==> config.mk <==
export PLATFORM = ihp-sg13g2
export DESIGN_NAME = rfblackwidow_pte_wb_responder
export DESIGN_NICKNAME = d
export VERILOG_FILES = /design/src/rtl/rfblackwidow_pte_wb_responder.sv
export SDC_FILE = /design/constraint.sdc
export NUM_CORES = 1
export LEC_CHECK = 0
export BUFFER_PORTS_ARGS = -buffer_cell sg13g2_buf_2
export CAP_MARGIN = 10
export CORE_ASPECT_RATIO = 2
export CORE_MARGIN = 22
export CORE_UTILIZATION = 40
export DETAILED_ROUTE_END_ITERATION = 8
export MAX_ROUTING_LAYER = Metal4
export PLACE_DENSITY = 0.7
export REMOVE_ABC_BUFFERS = 1
export SLEW_MARGIN = 20
export SYNTH_ARGS = -nofsm -noshare
export SYNTH_HDL_FRONTEND = slang
export SYNTH_SLANG_ARGS = --single-unit
export TNS_END_PERCENT = 30
==> constraint.sdc <==
create_clock -name clk_i -period 4.35 [get_ports clk_i]
set_clock_uncertainty 0.05 [all_clocks]
set_input_delay 0.87 -clock clk_i [delete_from_list [all_inputs] [get_ports clk_i]]
set_output_delay 0.87 -clock clk_i [all_outputs]
set_load 0.03 [all_outputs]
==> src/rtl/rfblackwidow_pte_wb_responder.sv <==
// rfblackwidow_pte_wb_responder: buffers TLB PTE/PMT write-backs and drains them to memory as 128-bit writes
module rfblackwidow_pte_wb_responder #(
    parameter int DEPTH = 4,
    parameter int TMO   = 255
) (
    input  logic         clk_i,
    input  logic         rst_ni,
    input  logic         s_cyc_i,
    input  logic [31:0]  s_adr_i,
    input  logic [127:0] s_dat_i,
    output logic         s_ack_o,
    output logic         m_cyc_o,
    output logic         m_stb_o,
    output logic         m_we_o,
    output logic [15:0]  m_sel_o,
    output logic [31:0]  m_adr_o,
    output logic [127:0] m_dat_o,
    input  logic         m_ack_i,
    output logic         busy_o,
    output logic         err_o,
    input  logic         err_clr_i,
    output logic [15:0]  wb_count_o
);
    localparam int AW = $clog2(DEPTH);

    typedef enum logic [1:0] {IDLE, REQ, TMO_DROP} state_t;

    state_t        state, state_nx;
    logic [27:0]   adr_q [DEPTH];
    logic [127:0]  dat_q [DEPTH];
    logic [AW-1:0] rd_ptr, wr_ptr, hit_idx;
    logic [AW:0]   count;
    logic [7:0]    timer;
    logic          guard, hit, full, pop, push, acc, fwd, issue;
    logic          adr_lo_unused;

    // Line offset bits never reach memory; writes are always whole 16-byte entries.
    assign adr_lo_unused = ^s_adr_i[3:0];

    // Coalesce lookup: any valid entry matches, except the head once it is on (or leaving) the bus.
    always_comb begin
        hit = 1'b0;
        hit_idx = '0;
        for (int i = 0; i < DEPTH; i++) begin
            if (s_adr_i[31:4] == adr_q[i] && {1'b0, AW'(i) - rd_ptr} < count &&
                !(state != IDLE && AW'(i) == rd_ptr)) begin
                hit = 1'b1;
                hit_idx = AW'(i);
            end
        end
    end

    // Next state plus accept/pop decisions; a pop frees a slot for a same-edge push even when full.
    always_comb begin
        full = count == (AW+1)'(DEPTH);
        pop = (state == REQ && m_ack_i) || state == TMO_DROP;
        acc = s_cyc_i && !guard && (hit || !full || pop);
        push = acc && !hit;
        fwd = acc && hit && state == IDLE && hit_idx == rd_ptr;
        state_nx = state == IDLE ? (count != '0 ? REQ : IDLE) :
                   state == REQ  ? (m_ack_i ? IDLE : timer == 8'(TMO - 1) ? TMO_DROP : REQ) :
                   IDLE;
        issue = state == IDLE && state_nx == REQ;
        busy_o = count != '0 || state != IDLE;
    end

    // State register.
    always_ff @(posedge clk_i or negedge rst_ni) begin
        if (!rst_ni) state <= IDLE;
        else         state <= state_nx;
    end

    // FIFO pointers, occupancy and the slave-side handshake.
    always_ff @(posedge clk_i or negedge rst_ni) begin
        if (!rst_ni) begin
            rd_ptr  <= '0;
            wr_ptr  <= '0;
            count   <= '0;
            s_ack_o <= 1'b0;
            guard   <= 1'b0;
        end else begin
            rd_ptr  <= rd_ptr + AW'(pop);
            wr_ptr  <= wr_ptr + AW'(push);
            count   <= count + (AW+1)'(push) - (AW+1)'(pop);
            s_ack_o <= acc;
            guard   <= acc || (guard && s_cyc_i);
        end
    end

    // Entry storage: allocate on push, overwrite in place on a coalesce hit.
    always_ff @(posedge clk_i) begin
        if (push) begin
            adr_q[wr_ptr] <= s_adr_i[31:4];
            dat_q[wr_ptr] <= s_dat_i;
        end else if (acc) begin
            dat_q[hit_idx] <= s_dat_i;
        end
    end

    // Memory bus, timeout timer, commit counter and sticky error.
    always_ff @(posedge clk_i or negedge rst_ni) begin
        if (!rst_ni) begin
            m_cyc_o    <= 1'b0;
            m_stb_o    <= 1'b0;
            m_we_o     <= 1'b0;
            m_sel_o    <= '0;
            m_adr_o    <= '0;
            m_dat_o    <= '0;
            timer      <= '0;
            wb_count_o <= '0;
            err_o      <= 1'b0;
        end else begin
            m_cyc_o    <= state_nx == REQ;
            m_stb_o    <= state_nx == REQ;
            m_we_o     <= state_nx == REQ;
            m_sel_o    <= {16{state_nx == REQ}};
            timer      <= (state == REQ && state_nx == REQ) ? timer + 8'd1 : 8'd0;
            wb_count_o <= wb_count_o + 16'(state == REQ && m_ack_i);
            err_o      <= state == TMO_DROP || (err_o && !err_clr_i);
            if (issue) begin
                m_adr_o <= {adr_q[rd_ptr], 4'h0};
                m_dat_o <= fwd ? s_dat_i : dat_q[rd_ptr];
            end
        end
    end
endmodule
After elaboration in Yosys (flattened, before gate mapping) --
Memories as Yosys holds them, arrays and structs flattened. A register that Yosys moved wholly into a read port is not among the register bits. Index checks and enable logic that the tools add are counted. W data, S select, Z words.
Operators by class: equal/unequal tests 13, reductions and logical operators 41, order comparisons 4, $add $sub $neg 10, bitwise logic cells 1, muxes and demuxes 22
Operators by type and width (number):
- $mux W128 | 2
- $reduce_or A128 Y1 | 1
- $eq A28 B28 Y1 | 4
- $logic_and A1 B1 Y1 | 20
- $add A16 B1 Y16 | 1
- $mux W2 | 7
- $lt A2 B3 Y1 | 4
- $mux W1 | 12
- $logic_not A1 Y1 | 10
- $add A8 B1 Y8 const B | 1
- $eq A8 B8 Y1 const B | 1
- $mux W8 | 1
- $logic_or A1 B1 Y1 | 6
- $add A2 B1 Y2 | 2
- $eq A2 B1 Y1 const B | 2
- $eq A2 B2 Y1 const A | 2
- $logic_not A2 Y1 | 2
- $sub A1 B2 Y2 const A | 2
- $sub A2 B2 Y2 const A | 2
- $add A3 B1 Y3 | 1
- $eq A3 B3 Y1 const B | 1
- $reduce_bool A3 Y1 | 1
- $sub A3 B1 Y3 | 1
- $eq A1 B2 Y1 const A | 1
- 4 further kinds | 4
Storage, ports and cells: flip-flop bits (word level) 167, bits in writable memories 624, input bits 165, word-level logic and storage cells 106, output and inout bits 198, memories 2
Memories:
- dat_q | words 4, width 128, read ports 1, clocked after memory_dff 1, write ports 1, line 30 | logic [127:0] dat_q [DEPTH];
- adr_q | words 4, width 28, read ports 5, clocked after memory_dff 1, write ports 1, line 29 | logic [27:0] adr_q [DEPTH];

Logic depth before layout (Yosys ltp) --
Gate-level depths: netlist (run 1).
depth after elaboration 16, gate-level depth with buffers 14, depth with buffers taken out 8

Worst setup path after synthesis (run 1) --
Ideal clock, no wire load.
path type input -> register, from in s_adr_i[17], to mem dat_q[3][100], setup time 122 ps, stages on the path 13, setup slack 1808 ps, data arrival time 2370 ps, path through buf_8 xor2_1 nor4_2 nand4_1 or4_1 buf_4 o21ai_1 a22oi_1 nor2_2 buf_8 buf_16 buf_16 mux2_1
On the way: longest elaborated chain between the ends 15, elaborated cells on any way between the ends 32, those cells by class 4 x eq/ne; 14 x mux; 14 x reduce/logical
Ends and longest elaborated chain:
- from (decl) | line 9 | input logic [31:0] s_adr_i,
- $eq A28 B28 Y1 | line 45 | if (s_adr_i[31:4] == adr_q[i] && {1'b0, AW'(i) - rd_ptr} < count &&
- $logic_and A1 B1 Y1 (2 in series) | line 45
- $mux W1 (4 in series) | line 45
- $logic_or A1 B1 Y1 (2 in series) | line 57 | acc = s_cyc_i && !guard && (hit || !full || pop);
- $logic_and A1 B1 Y1 | line 57
- $mux W1 or $logic_and A1 B1 Y1 (tied branches) | line 95, 58
- $mux W1 | line 92 | if (push) begin
- $mux W1 (not written as such) | line 96 | dat_q[hit_idx] <= s_dat_i;
- $reduce_or A128 Y1 (no source line)
- $mux W2 (no source line) or $mux W1 (tied branches)
- to (decl) | line 30
Several ways; a longest one is shown, not always the timed one.

Worst setup path in the final report (run 1) --
from in s_adr_i[24], to mem dat_q[1][38]
The elaborated chain is that of the path after synthesis.

==> results of run 1 <==
per-layer routing:
metal | wire, um | GRT usage | share of wire
Metal5 | 0 | - | 0
Metal3 | 57400 | 0.109 | 0.40
Metal2 | 84900 | 0.206 | 0.59
Metal4 | 1780 | 0.00131 | 0.012
final cells by class:
| class | instances | area, um^2 |
|---|---|---|
| multi-input combinational | 1491 | 28400 |
| tie | 756 | 5490 |
| timing repair buffer | 637 | 5480 |
| fill | 10500 | 104000 |
| clock buffer | 178 | 8070 |
| sequential | 945 | 46300 |
| clock inverter | 1 | 5.44 |
| inverter | 7 | 39.9 |
logic make-up after synthesis:
family                 after synthesis  share of synthesized area
AO/OA/AOI/OAI                       21                    0.00251
XOR/XNOR                           144                     0.0263
buffers and inverters              364                     0.0587
flip-flops                         945                      0.583
multiplexers                      1194                      0.312
other                                2                   0.000183
AND/OR/NAND/NOR                    132                     0.0169
worst max-delay path, stage by stage:
cell     delay, ps
buf_2          110
xor2_1         130
nor4_1         440
nand4_1        310
nor3_1         200
o21ai_1        100
a22oi_1        200
nor2b_2        490
buf_2          270
buf_1          290
mux2_1         220
worst max path at each step:
stage	from	endpoint	slack (ps)	cells past startpoint
2_1_floorplan	state[0]	flip-flop	-7090	3
3_3_place_gp	s_adr_i[7]	dat_q[1][3]	450	11
3_5_place_dp	s_adr_i[24]	dat_q[1][38]	410	11
4_1_cts	s_adr_i[24]	dat_q[1][83]	950	11
5_1_grt	s_adr_i[24]	dat_q[1][83]	800	11
6_report	s_adr_i[24]	dat_q[1][38]	960	11
cells in the mapped netlist, drive strengths merged (3+ instances only):
library cell | n | area share
o21ai | 8 | 0.00091
nor2b | 6 | 0.00078
or4 | 4 | 0.00073
mux4 | 156 | 0.075
xnor2 | 35 | 0.0064
nor2 | 22 | 0.0021
nand4 | 9 | 0.0012
xor2 | 109 | 0.020
inv | 7 | 0.00050
mux2 | 1038 | 0.24
nor4 | 28 | 0.0048
nand2 | 22 | 0.0020
nor3 | 7 | 0.00089
buf | 357 | 0.058
nand2b | 6 | 0.00069
and4 | 3 | 0.00055
and2 | 10 | 0.0011
a21oi | 10 | 0.0011
nand3 | 10 | 0.0011
dfrbpq | 945 | 0.58
through the flow:
step,setup WS [ps],cell area [um^2],total power [mW]
after floorplan,-7090,80200,29.4
after global placement,452,85700,29.3
after detailed placement,414,85700,29.5
after CTS,954,93800,38.4
after global routing,804,93800,39.6
final,960,93800,38.1
power by group through the flow:
stage | Combinational [mW] | Clock (mW) | Sequential (mW)
2_1_floorplan | 10.2 | 0 | 19.1
3_3_place_gp | 9.98 | 0 | 19.3
3_5_place_dp | 10.1 | 0 | 19.4
4_1_cts | 10.2 | 8.84 | 19.4
5_1_grt | 10.8 | 9.16 | 19.7
6_report | 10.0 | 8.76 | 19.3
==> metrics.yaml, run 1 <==
run_status:
  status: "finished, violations left"
  violations: "max-fanout violations"
critical_path:
  cp-end-kind: "flip-flop"
  worst_ep_required_time_ps: 4600
  crit_arrival_ps: 3640
  reg2reg_from: "rd_ptr[1]"
  start_kind: "input pin"
  reg2reg_slack_ps: 1210
  ff2ff_path_depth: 11
  worstSetupPathType: "in2reg"
  reg2reg_to: "dat_q[1][38]"
  path_max_fanout: 8
logic_synthesis:
  ys_warn_count: 1
  postSynthCellCount: 2802
  syn_area_um2: 79400
  ys_seq_area_frac: 0.583
  synth_flop_cell: "dfrbpq_1"
  synthDistinctLibCells: 38
  syn-mean-instance-area_um2: 28.3
  synth-seq-cells: 945
sta:
  tns_ps: 0
  rsz0062_at_grt: "no"
  finalCritPeriodShare: 0.779
  tightest_slew_ps: 563
  fmax_mhz: 295
  whs_ps: 234
  relSlewSlack: 0.775
  period_needed_ps: 3390
  drv_slew: 0
  fanout_violations: 1
  hold_violations: 0
  final-setup-viol-count: 0
power_and_ir_drop:
  power_density_nw_per_um2: 406
  pwr-share-seq: 0.507
  p_leak_nw: 7250
  pwr-share-clk: 0.230
  netSwitchingPower_mw: 8.48
  ir_drop_v: 0.00782
  p_int_mw: 29.6
  p_sw_frac: 0.223
  combinationalPowerShare: 0.263
floorplanning:
  start_util: 0.402
  core_area_um2: 198000
  fp.dieH_um: 674
  die_w_um: 359
  die_area_um2: 242000
  io_pins: 363
  rows: 166
  tap_cells: 0
clock_network:
  clkTransAtPathRegs_ps: 20
  root_buffer: "buf_16"
  ctsHoldBuffers: 0
  htreeDepth: 5
  tritoncts: "done"
  clkSinkCount: 945
  cts_setup_buffers: 0
  cts_buffers: 168
  clock_latency_ps: 430
  cts.repair.resized: 0
  ctsLongestPathBuffers: 4
detailed_routing:
  ant_nets: 0
  wl_per_cell_um: 35.9
  num_vias: 23700
  dr.pass1.iters: 4
  vias_per_cell: 5.90
  wl_um: 144000
  drt_iter0_drc: 912
  drc: 0
place:
  hpwl_um: 110000
  place.port_buffers: 354
  place_congestion: 0.665
  place_inst: 3836
global_routing:
  grt_pass1_wl_um: 213000
  grtUsageTotal: 0.106
  grt_antenna_before_repair: 2
  gr-total-overflow: 0
  grt_pass1_vias: 26800
  grt_max_degree: 17
finish:
  syn2layout_area_growth_pct: 18.2
  final_layout_size_suffix_gt1_frac: 0.149
  postLayoutCoreUtil: 0.475
  layout_common_cells: "mux2_1 (1038), dfrbpq_1 (945), tiehi (752)"
  fin_nets: 4171
  num_antenna_cells: 0
  final_common_cell: "mux2_1"
  instances_no_fill: 4015
worst_hold_path:
  hp-start: "wb_count_o[15]"
  whs_path_depth: 1
  min_to: "wb_count_o[15]"
  hold_class: "reg2reg"
job:
  cap_viol_max_count: 0
Note: power is estimated with default switching activity, not from simulation.
==> run 2, diff against run 1 <==
==> constraint.sdc (replaced) <==
create_clock -name clk_i -period 3.2 [get_ports clk_i]
set_clock_uncertainty 0.05 [all_clocks]
set_input_delay 0.64 -clock clk_i [delete_from_list [all_inputs] [get_ports clk_i]]
set_output_delay 0.64 -clock clk_i [all_outputs]
set_load 0.03 [all_outputs]
==> metrics.yaml, run 2 (synthesized netlist as in run 1, its figures left out) <==
job:
  cap_viol_max_count: 0
critical_path:
  slowest_stage: "nor2_2"
  critPathTopFamily: "simple AND/OR/NAND/NOR gates"
  startpoint: "s_adr_i[28]"
  path_max_fanout: 8
  path_cells: "buf_2 -> xor2_1 -> nor4_1 -> nand4_1 -> nor4_2 -> or2_1 -> a22oi_1 -> nor2_2 -> buf_4 -> buf_1 -> mux2_1"
  crit_path_max_incr_delay_ps: 410
  cp-end-kind: "flip-flop"
  critPathBufInv: 3
  reg2reg_from: "rd_ptr[0]"
  worstSetupPathType: "in2reg"
  crit_arrival_ps: 3190
  start_kind: "input pin"
  worst_ep_required_time_ps: 3450
place:
  place_congestion: 0.664
  hpwl_um: 110000
  place_ws_ps: -210
  place.port_buffers: 354
  place_inst: 3867
clock_network:
  ctsHoldBuffers: 0
  tritoncts: "done"
  ctsLongestPathBuffers: 4
  htreeDepth: 5
  clkSinkCount: 945
  root_buffer: "buf_16"
  clock_latency_ps: 430
  cts_buffers: 168
  clkTransAtPathRegs_ps: 20
  cts_setup_buffers: 0
  cts.repair.resized: 0
sta:
  hold_violations: 0
  drv_slew: 0
  rsz0062_at_grt: "no"
  period_needed_ps: 2930
  tightest_slew_ps: 708
  fmax_mhz: 341
  finalCritPeriodShare: 0.917
  relSlewSlack: 0.718
  final-setup-viol-count: 0
  fanout_violations: 1
  postLayoutSetupSlackWorst_ps: 265
finish:
  regArea_um2: 46300
  syn2layout_area_growth_pct: 19.0
  multiInputGateArea_um2: 28400
  instances_no_fill: 4046
  final_common_cell: "mux2_1"
  layout_common_cells: "mux2_1 (1038), dfrbpq_1 (945), tiehi (752)"
  fill_cells: 10500
  fin_nets: 4202
  num_antenna_cells: 0
  final_layout_size_suffix_gt1_frac: 0.157
detailed_routing:
  num_vias: 23800
  wl_um: 144000
  wl_per_cell_um: 35.5
  ant_nets: 0
  drc: 0
  drt_iter0_drc: 844
  dr.pass1.iters: 4
  vias_per_cell: 5.87
global_routing:
  grt_max_degree: 17
  grtUsageTotal: 0.106
  grt_pass1_vias: 26800
  gr-total-overflow: 0
  grt_pass1_wl_um: 212000
  grt_antenna_before_repair: 2
power_and_ir_drop:
  pwr-share-clk: 0.230
  netSwitchingPower_mw: 11.5
  p_int_mw: 40.3
  p_leak_nw: 7210
  p_sw_frac: 0.222
  ir_drop_v: 0.00836
  pwr-share-seq: 0.506
  combinationalPowerShare: 0.264
  power_density_nw_per_um2: 549
floorplanning:
  rows: 166
  io_pins: 363
  start_util: 0.402
  tap_cells: 0
  die_area_um2: 242000
  fp.dieH_um: 674
  die_w_um: 359
  core_area_um2: 198000
run_status:
  status: "finished, violations left"
  violations: "max-fanout violations"
worst_hold_path:
  hold_class: "reg2reg"
  hp-start: "wb_count_o[9]"
-- run 2: power by group through the flow --
stage	combinational [mW]	clock, mW	sequential, mW
floorplan	12.4	0	25.6
global placement	13.7	0	26.3
detailed placement	13.8	0	26.4
CTS	13.9	12.0	26.3
global route	14.7	12.5	26.7
finish	13.7	11.9	26.3
-- run 2: path summary, 6_finish.rpt --
kind | end | slack, ps | depth (start not counted)
setup / recovery | dat_q[3][72] | 270 | 11
hold / removal | wb_count_o[9] | 230 | 1
setup reg to reg | dat_q[3][72] | 390 | 10
hold reg to reg | wb_count_o[9] | 230 | 1
max in group asynchronous | async pin | 1850 | 4
min in group asynchronous | async pin | 520 | 1
-- run 2: metrics by stage --
step / hold slack, ps / util / power (mW) / instance area [um^2] / TNS [ps]
final: 234 / 0.478 / 51.9 / 94400 / 0
after global routing: 203 / 0.478 / 53.9 / 94400 / 0
after floorplan: 237 / - / 38.0 / 80200 / -4903370
after global placement: 220 / 0.437 / 39.9 / 86400 / -8760
after CTS: 215 / 0.478 / 52.3 / 94400 / 0
after detailed placement: 227 / 0.437 / 40.2 / 86400 / -11540
-- run 2: final cells by class --
type | count | area share
Inverter | 7 | 0.000423
Sequential cell | 945 | 0.490
Clock inverter | 1 | 0.0000576
Multi-Input combinational cell | 1491 | 0.301
Tie cell | 756 | 0.0581
Timing Repair Buffer | 668 | 0.0649
Clock buffer | 178 | 0.0855
-- run 2: per-layer routing --
metal / global-route usage / wire length (um) / share of wire / vias up
Metal5: - / 0 / 0 / -
Metal4: 0.00249 / 2310 / 0.016 / 0
Metal3: 0.109 / 57100 / 0.40 / 186
Metal2: 0.205 / 84300 / 0.59 / 10900
Metal1: - / - / - / 12700
-- run 2: worst reg2reg max path: stages (launching register included) --
cell and delay (ps):
dfrbpq_1 350, buf_1 230, a221oi_1 120, or4_1 300, or4_1 220, o21ai_1 160, a22oi_1 140, nor2_2 400
buf_4 260, buf_1 250, mux2_1 220
